==> config.mk <==
export PLATFORM = ihp-sg13g2
export DESIGN_NAME = regfile_wb_arbiter
export DESIGN_NICKNAME = d
export VERILOG_FILES = /design/src/rtl/regfile_wb_arbiter.sv
export SDC_FILE = /design/constraint.sdc
export NUM_CORES = 1
export LEC_CHECK = 0
export ABC_AREA = 1
export BUFFER_PORTS_ARGS = -buffer_cell sg13g2_buf_2
export CAP_MARGIN = 15
export CORE_AREA = 24 24 144 147
export DETAILED_ROUTE_END_ITERATION = 6
export DIE_AREA = 0 0 168 171
export PLACE_DENSITY = 0.71
export RECOVER_POWER = 50
export SETUP_SLACK_MARGIN = 0.5
export SYNTH_ARGS = -nofsm -noshare
export SYNTH_HDL_FRONTEND = slang
export SYNTH_SLANG_ARGS = --single-unit
==> constraint.sdc <==
create_clock -name clk -period 1.65 [get_ports clk]
set_input_delay 0.0825 -clock clk [delete_from_list [all_inputs] [get_ports clk]]
set_output_delay 0.0825 -clock clk [all_outputs]
set_load 0.02 [all_outputs]
==> src/rtl/regfile_wb_arbiter.sv <==
// Register-file writeback arbiter with busy scoreboard.
// Two writeback sources (src0 = ALU/execute, src1 = load/memory) share the
// single RegisterFile write port under round-robin arbitration. A per-register
// busy bit is set by the issue stage and cleared by the matching writeback,
// and the decode stage reads it to detect RAW/WAW hazards.
//
// Ports:
//   clk, rst                      clock, synchronous active-high reset
//   src0_* / src1_*               valid/reg/data in, ready out (same-cycle grant)
//   issue_valid/issue_reg         mark a destination pending; issue_ready out
//   query_reg1/2, query_busy1/2   combinational scoreboard lookups
//   regWrite/writeRegister/writeData  RegisterFile write port
module regfile_wb_arbiter #(
  parameter int unsigned WordLen   = 32,
  parameter int unsigned WordCount = 32,
  localparam int unsigned AW = (WordCount > 1) ? $clog2(WordCount) : 1
) (
  input  logic               clk,
  input  logic               rst,
  input  logic               src0_valid,
  input  logic [AW-1:0]      src0_reg,
  input  logic [WordLen-1:0] src0_data,
  output logic               src0_ready,
  input  logic               src1_valid,
  input  logic [AW-1:0]      src1_reg,
  input  logic [WordLen-1:0] src1_data,
  output logic               src1_ready,
  input  logic               issue_valid,
  input  logic [AW-1:0]      issue_reg,
  output logic               issue_ready,
  input  logic [AW-1:0]      query_reg1,
  input  logic [AW-1:0]      query_reg2,
  output logic               query_busy1,
  output logic               query_busy2,
  output logic               regWrite,
  output logic [AW-1:0]      writeRegister,
  output logic [WordLen-1:0] writeData
);

  logic [WordCount-1:0] busy_q, busy_d;
  // Index of the source granted most recently; 1 after reset so src0 wins first.
  logic                 rr_last_q, rr_last_d;
  logic                 grant0_c, grant1_c;

  // Arbitration, register-file port, scoreboard lookups and next state.
  always_comb begin
    grant0_c    = 1'b0;
    grant1_c    = 1'b0;
    busy_d      = busy_q;
    rr_last_d   = rr_last_q;

    if (!rst) begin
      if (src0_valid && src1_valid) begin
        grant0_c = rr_last_q;
        grant1_c = !rr_last_q;
      end else begin
        grant0_c = src0_valid;
        grant1_c = src1_valid;
      end
    end

    src0_ready    = grant0_c;
    src1_ready    = grant1_c;
    regWrite      = grant0_c | grant1_c;
    writeRegister = grant1_c ? src1_reg : src0_reg;
    writeData     = grant1_c ? src1_data : src0_data;

    // Checked against pre-edge busy, so an issue racing its own clear waits a cycle.
    issue_ready = !rst && (!busy_q[issue_reg] || (issue_reg == AW'(0)));
    query_busy1 = busy_q[query_reg1];
    query_busy2 = busy_q[query_reg2];

    if (regWrite) begin
      rr_last_d = grant1_c;
      busy_d[writeRegister] = 1'b0;
    end
    // Set after clear: a same-edge issue to the same register wins.
    if (issue_valid && issue_ready) begin
      busy_d[issue_reg] = 1'b1;
    end
    busy_d[0] = 1'b0;
  end

  // State registers.
  always_ff @(posedge clk) begin
    if (rst) begin
      busy_q    <= '0;
      rr_last_q <= 1'b1;
    end else begin
      busy_q    <= busy_d;
      rr_last_q <= rr_last_d;
    end
  end

endmodule

==> flow_summary.json, run 1 <==
{
  "cts-root-buf": "buf_4",
  "synth-seq-cells": 32,
  "final.fill_count": 797,
  "highest_layer": "Metal5",
  "netlist_top_cells_count": "a21oi_1, o21ai_1, nor2_1",
  "crit_family": "buffers and inverters",
  "antenna_found_initial": 0,
  "path_buf_inv": 6,
  "fp.dieArea_mm2": 0.0287,
  "crit_fanout": 6,
  "drt_wl_total_um": 21100,
  "firstDrtPassIters": 4,
  "cp.required_ns": 1.75,
  "syn_avg_cell_area_um2": 12.1,
  "crit_path_top_delay_cell": "dfrbpq_1",
  "dp_hpwl_um": 15700,
  "grt_max_degree": 9,
  "clkSlewWorstSetupHoldPaths_ns": 0.04,
  "wire_per_inst_um": 30.2,
  "multiInputGateArea_mm2": 0.00346,
  "cts_hold_buf": 0,
  "synthTopCellsByArea": "dfrbpq_1, a21oi_1, o21ai_1",
  "wl_metal3_um": 8360,
  "tightest_slew_ns": 0.339,
  "p_total_mw": 2.02,
  "postRouteAntennaNets": 0,
  "yosysUniqueCellTypes": 27,
  "grt_pass1_wl_um": 29700,
  "nets": 795,
  "utilization_pct": 58.2,
  "coreArea_mm2": 0.0141,
  "drc": 0,
  "fin_setup_tns_ns": 0,
  "critPathCaptureType": "register",
  "final_cell_area_mm2": 0.00819,
  "worst_slack_ns": 0.216,
  "slew_headroom_pct": 86.5,
  "synth_most_common_cell": "a21oi_1",
  "diodes": 0,
  "cts_buffers": 9,
  "finalCritPeriodShare_pct": 86.9,
  "placement.io_buffers": 136,
  "overflow": 0,
  "maxSlewViolCount": 0,
  "yosysTopAreaCellShare_pct": 28.1,
  "critPathMaxStageDelay_ns": 0.19,
  "vias_per_cell": 6.23,
  "hold_path_class": "input port to register",
  "synth_warnings": 1,
  "synth_cells": 461,
  "maxCapViolCount": 0,
  "vias": 4352,
  "final_cells": 699,
  "drt-metal2-wl_um": 11500,
  "cp_common_cell": "buf_1",
  "ios": 137,
  "worstSetupStartpointType": "register",
  "timing.hold.ws_ns": 0.0767,
  "leakage_nw": 420,
  "path_cells": "nand2_2 > nand3_1 > buf_1 > buf_8 > nand2b_1 > o21ai_1 > buf_1 > inv_4 > buf_1 > nand3_1 > buf_4 > o21ai_1 > a21oi_1",
  "grt_pass1_vias": 4052,
  "track_usage_pct": 9.26,
  "rsz0062_at_grt": "true",
  "status": "complete, no violations",
  "cellPowerDensity_mw_per_mm2": 247,
  "ys_seq_area_share_pct": 28.1,
  "place_area_mm2": 0.00697,
  "synth_area_mm2": 0.00557,
  "layout-drive-gt1-share_pct": 28.2,
  "setup_viol": 0,
  "synth_flop_cell": "dfrbpq_1",
  "first_iter_violations": 326,
  "nWellTaps": 0,
  "synth_area_leader_cell": "dfrbpq_1",
  "die_y_um": 171,
  "arrival_ns": 1.54,
  "cts_sinks": 32,
  "rows": 31,
  "gp_congestion": 0.671,
  "initial_core_util_pct": 39.6,
  "regArea_mm2": 0.00159,
  "skew_ns": 0.00442,
  "layout_min_cycle_time_ns": 1.43,
  "syn_to_final_growth_pct": 47.0,
  "preCtsSetupSlack_ns": 0.115,
  "h-tree-depth": 3,
  "drv_fanout": 0,
  "clk_path_buf_depth": 2,
  "timing.fmax_ghz": 0.697,
  "die_w_um": 168,
  "final_hold_viol_count": 0,
  "dp.cells": 629,
  "path_class": "register to register",
  "cts_tree": "done",
  "ir_drop_mv": 5.94,
  "clock_latency_ns": 0.22,
  "wl_metal4_um": 1210
}
## repair_timing
| action | in CTS | in global routing |
|---|---|---|
| resized for setup | 73 | 51 |
| pin swaps | 44 | 40 |
| setup buffers | 43 | 18 |
| setup endpoints to repair | 71 | 70 |
## report_power, final
part | total [mW] | switching [mW] | internal [mW]
logic | 0.572 | 0.306 | 0.266
clock network | 0.389 | 0.189 | 0.199
registers | 1.06 | 0.00451 | 1.06
total | 2.02 | 0.500 | 1.52
## worst register-to-register path: cells and delay by family (launching register included)
family | cells | stage delay (ns)
simple gates | 4 | 0.26
buf+inv | 6 | 0.62
flops | 1 | 0.19
compound gates | 3 | 0.24
## path summary, 6_finish.rpt
kind | from | endpoint | slack (ns) | cells past startpoint
min reg2reg | busy_q[28] | busy_q[28] | 0.32 | 2
max reg2reg | rr_last_q | busy_q[18] | 0.22 | 13
max | rr_last_q | busy_q[18] | 0.22 | 13
min | rst | rr_last_q | 0.08 | 3
## registers in the layout, indices dropped and copies added (netlist names)
signal	count
rr_last_q	1
busy_q	31
## logic make-up after synthesis
kind of cell / count (synthesis) / share of synthesized area (%)
buffers and inverters: 79 / 10.4
AOI/OAI and AO/OA: 145 / 24.0
DFF: 32 / 28.1
and+or+nand+nor: 172 / 26.9
other: 1 / 0.130
muxes: 32 / 10.4
## cell type report
class | instances | share of cell area, %
Clock buffer | 9 | 1.60
Inverter | 42 | 3.19
Multi-Input combinational cell | 349 | 42.2
Sequential cell | 32 | 19.4
Tie cell | 32 | 2.84
Timing Repair Buffer | 235 | 30.7
## layer usage
layer | up-vias | track usage, %
Metal3 | 203 | 13.2
Metal5 | - | 0
Metal2 | 2058 | 25.0
Metal4 | 2 | 0.301
Metal1 | 2089 | -
## cells in the final DEF, fill, tap and decap left out, types with 19 or more instances in the layout
cell type,n
inv_1,34
o21ai_1,65
buf_8,22
buf_4,21
nand4_1,31
dfrbpq_1,19
a21oi_1,67
nand2_1,21
nand3_1,43
mux2_1,32
tiehi,32
nor2_1,46
buf_1,80
buf_2,117
No activity file was read; power rests on OpenSTA's default activity.
==> run 2, diff against run 1 <==
==> constraint.sdc (replaced) <==
create_clock -name clk -period 1.65 [get_ports clk]
set_input_delay 0.0825 -clock clk [delete_from_list [all_inputs] [get_ports clk]]
set_output_delay 0.0825 -clock clk [all_outputs]
set_load 0.1 [all_outputs]
==> run 2 against run 1 <==
  * Critical path depth shrank 5
  * Clock skew fell by 0.0012 ns
  * Total power rose by 19%
  * Setup slack worse by 0.039 ns
  * Hold slack worse by 0.0089 ns
  * Non-clock buffer count shrank 13
  * Final area grew 6.4%
  * Global-route usage increased by 0.59 points
  * Combinational power is 57% higher
  * Critical path type is now register to output port
==> flow_summary.json, run 2 (synthesis results as in run 1) <==
{
  "status": "complete, no violations",
  "regArea_mm2": 0.00161,
  "maxSlewViolCount": 0,
  "cellPowerDensity_mw_per_mm2": 277,
  "die_y_um": 171,
  "track_usage_pct": 9.85,
  "min_from": "rst",
  "place_area_mm2": 0.00744,
  "critPathCaptureType": "output port",
  "drc": 0,
  "final_hold_viol_count": 0,
  "postRouteAntennaNets": 0,
  "drt_wl_total_um": 22000,
  "timing.fmax_ghz": 0.679,
  "most-common-layout-cells": "buf_2, o21ai_1, a21oi_1",
  "reg2reg_from": "rr_last_q",
  "p_total_mw": 2.41,
  "dp.cells": 633,
  "dp_hpwl_um": 16400,
  "die_w_um": 168,
  "clock_latency_ns": 0.22,
  "path_class": "register to output port",
  "placement.io_buffers": 136,
  "ir_drop_mv": 5.32,
  "initial_core_util_pct": 39.6,
  "ios": 137,
  "diodes": 0,
  "worstSetupStartpointType": "register",
  "cts_buffers": 9,
  "finalCritPeriodShare_pct": 89.3,
  "overflow": 0,
  "cts-root-buf": "buf_4",
  "tightest_slew_ns": 0.461,
  "maxCapViolCount": 0,
  "syn_to_final_growth_pct": 56.4,
  "rsz0062_at_grt": "true",
  "wire_per_inst_um": 31.7,
  "vias": 4463,
  "crit_fanout": 7,
  "first_iter_violations": 326,
  "largest_reg_flops": 31,
  "utilization_pct": 62.0,
  "layout_min_cycle_time_ns": 1.47,
  "final_common_cell": "buf_2",
  "h-tree-depth": 3,
  "grt_pass1_wl_um": 31400,
  "slew_headroom_pct": 81.6,
  "vias_per_cell": 6.44,
  "setup_viol": 0,
  "cp.required_ns": 1.57,
  "fp.dieArea_mm2": 0.0287,
  "crit_start": "rr_last_q",
  "reg_top3": "busy_q (31), rr_last_q (1)",
  "rows": 31,
  "gp_congestion": 0.637,
  "final_cell_area_mm2": 0.00871,
  "nets": 782,
  "largest_register": "busy_q",
  "cts_hold_buf": 0,
  "clkSlewWorstSetupHoldPaths_ns": 0.04,
  "drv_fanout": 0,
  "multiInputGateArea_mm2": 0.00352,
  "clk_path_buf_depth": 2,
  "grt_max_degree": 9,
  "grt_pass1_vias": 4212,
  "final_cells": 693,
  "nWellTaps": 0,
  "layout-drive-gt1-share_pct": 36.7,
  "cts_tree": "done",
  "leakage_nw": 410,
  "firstDrtPassIters": 5,
  "skew_ns": 0.00324,
  "cts_sinks": 32,
  "fin_setup_tns_ns": 0,
  "antenna_found_initial": 0,
  "arrival_ns": 1.39,
  "hold_path_class": "input port to register",
  "coreArea_mm2": 0.0141,
  "final.fill_count": 733
}
## run 2: routing by layer
layer	routed length (um)	up-vias	part of all wire [%]	GRT usage [%]
Metal5	74	-	0.34	0
Metal4	1800	8	8.2	0.698
Metal3	8500	272	39	13.9
Metal2	11600	2109	53	26.5
Metal1	-	2074	-	-
## run 2: final cells by class
type                    count  share of cell area, %
repair buffers            222                   33.3
tie cells                  32                   2.67
flip-flops and latches     32                   18.5
multi-input cells         349                   40.3
clock buffers              16                   2.08
inverters                  42                   3.14
## run 2: worst paths after layout
check / slack (ns) / end / cells past startpoint
hold / removal: 0.07 / rr_last_q / 3
setup reg to reg: 0.19 / busy_q[8] / 11
setup / recovery: 0.18 / writeData[24] / 8
hold reg to reg: 0.34 / busy_q[2] / 2
## run 2: stage by stage
step | hold slack (ns) | setup slack (ns)
6_report | 0.0678 | 0.177
5_1_grt | 0.0496 | 0.0718
4_1_cts | 0.0509 | 0.365
3_5_place_dp | 0.286 | 0.149
3_3_place_gp | 0.276 | 0.175
2_1_floorplan | 0.204 | -0.225
## run 2: critical path, cell delays in order, from the launching register on
cell and delay, ns:
dfrbpq_2 0.19, nand2_2 0.05, nand3_1 0.05, buf_1 0.18, buf_8 0.13, buf_16 0.07, buf_4 0.10, mux2_2 0.18
buf_2 0.20
## run 2: repair_timing
action | CTS | global route
pin swaps | 39 | 39
endpoints found under the setup margin | 72 | 72
setup buffers | 32 | 12
gates resized for setup | 114 | 39
hold endpoints to repair | 0 | 0
## run 2: report_power, final
part | internal (mW) | switching, mW
sequential | 1.06 | 0.00477
combinational | 0.353 | 0.544
clock | 0.247 | 0.205
total | 1.66 | 0.754
==> run 3, diff against run 2 <==
CAP_MARGIN = 20   (was 15)
CORE_AREA = 24 24 109 195   (was 24 24 144 147)
DIE_AREA = 0 0 133 219   (was 0 0 168 171)
==> run 3 against run 2 <==
  * Register-to-register slack improved by 0.05 ns
  * Via count is 2.4% lower
  * Clock power up 47%
  * Maximum frequency rose by 2.4%
  * Die area up 1.4%
  * Sequential power hardly changed
  * Routed wire length is 3.7% lower
  * Sequential cell count is the same
  * Hold slack improved by 0.056 ns
  * Non-clock buffer count did not move
  * Clock skew shrank 0.00057 ns
  * Critical path type unchanged
  * Critical endpoint is now writeData[19]
==> flow_summary.json, run 3 (synthesis results as in run 1) <==
{
  "cts-root-buf": "buf_8",
  "postRouteAntennaNets": 0,
  "grt_pass1_wl_um": 29600,
  "antenna_found_initial": 0,
  "wire_per_inst_um": 30.7,
  "ios": 137,
  "final_common_cell": "buf_2",
  "clk_path_buf_depth": 2,
  "syn_to_final_growth_pct": 58.9,
  "final_hold_viol_count": 0,
  "place_area_mm2": 0.00746,
  "rows": 44,
  "status": "complete, no violations",
  "worstSetupStartpointType": "register",
  "clock_latency_ns": 0.18,
  "worst_slack_ns": 0.212,
  "die_y_um": 219,
  "finalCritPeriodShare_pct": 87.1,
  "cts_tree": "done",
  "timing.fmax_ghz": 0.695,
  "nWellTaps": 0,
  "slew_headroom_pct": 82.6,
  "fp.dieArea_mm2": 0.0291,
  "grt_pass1_vias": 3920,
  "path_class": "register to output port",
  "largest_register": "busy_q",
  "preCtsSetupSlack_ns": 0.123,
  "fin_setup_tns_ns": 0,
  "cts_buffers": 9,
  "rsz0062_at_grt": "true",
  "reg2reg_slack_ns": 0.24,
  "gp_congestion": 0.644,
  "final_cell_area_mm2": 0.00885,
  "firstDrtPassIters": 5,
  "reg_top3": "busy_q (31), rr_last_q (1)",
  "layout_min_cycle_time_ns": 1.44,
  "track_usage_pct": 9.47,
  "coreArea_mm2": 0.0141,
  "dp_hpwl_um": 16400,
  "cp.required_ns": 1.57,
  "vias_per_cell": 6.31,
  "largest_reg_flops": 31,
  "leakage_nw": 406,
  "drc": 0,
  "first_iter_violations": 403,
  "drv_fanout": 0,
  "skew_ns": 0.00266,
  "hold_path_class": "input port to register",
  "maxSlewViolCount": 0,
  "maxCapViolCount": 0,
  "tightest_slew_ns": 0.437,
  "most-common-layout-cells": "buf_2, o21ai_1, a21oi_1",
  "final_cells": 690,
  "clkSlewWorstSetupHoldPaths_ns": 0.02,
  "initial_core_util_pct": 39.4,
  "h-tree-depth": 3,
  "layout-drive-gt1-share_pct": 37.1,
  "cts_hold_buf": 0,
  "drt_wl_total_um": 21200,
  "die_w_um": 133,
  "diodes": 0,
  "dp.cells": 632,
  "timing.hold.ws_ns": 0.124,
  "grt_max_degree": 9,
  "crit_fanout": 7,
  "setup_viol": 0,
  "cts_sinks": 32,
  "vias": 4357,
  "placement.io_buffers": 136,
  "ir_drop_mv": 2.59,
  "arrival_ns": 1.36,
  "nets": 782,
  "critPathCaptureType": "output port",
  "cellPowerDensity_mw_per_mm2": 298,
  "overflow": 0
}
## run 3: worst paths after layout
path,startpoint,end,cells past startpoint
worst min-delay path,rst,rr_last_q,3
worst max-delay path,rr_last_q,writeData[19],9
worst min register to register,busy_q[25],busy_q[25],2
worst max register to register,rr_last_q,busy_q[24],12
## run 3: layer usage
metal	part of all wire (%)	wire [um]	track usage, %
Metal2	49	10500	25.1
Metal3	41	8780	13.5
Metal4	9.0	1910	0.646
Metal5	0.0095	2	0
## run 3: what timing repair did
item                                    in CTS  in global routing
pin swaps                                   51                 50
setup buffers                               32                 13
gates resized for setup                    110                 48
endpoints found under the setup margin      71                 71
## run 3: worst max-delay path, cell delays in order, from the launching register on
cell and delay, ns:
dfrbpq_2 0.19, nand2_2 0.05, nand3_1 0.04, buf_1 0.18, buf_16 0.13, buf_16 0.07, buf_16 0.07, buf_16 0.07
mux2_2 0.17, buf_2 0.20
## run 3: layout make-up
type,count,area [um^2]
multi-input cells,349,3530
flip-flops and latches,32,1600
repair buffers,222,2980
tie cells,32,232
fillers,745,5280
inverters,42,270
clock buffers,13,241
## run 3: power breakdown
group	switching, mW	internal, mW
logic	0.546	0.360
registers	0.00479	1.06
clock network	0.239	0.426
total	0.789	1.85
## run 3: per-stage QoR
stage               util [%]  power (mW)
floorplan                  -        1.59
global placement        52.8        1.82
detailed placement      52.8        1.83
CTS                     62.1        2.64
global route            62.7        2.71
finish                  62.7        2.64
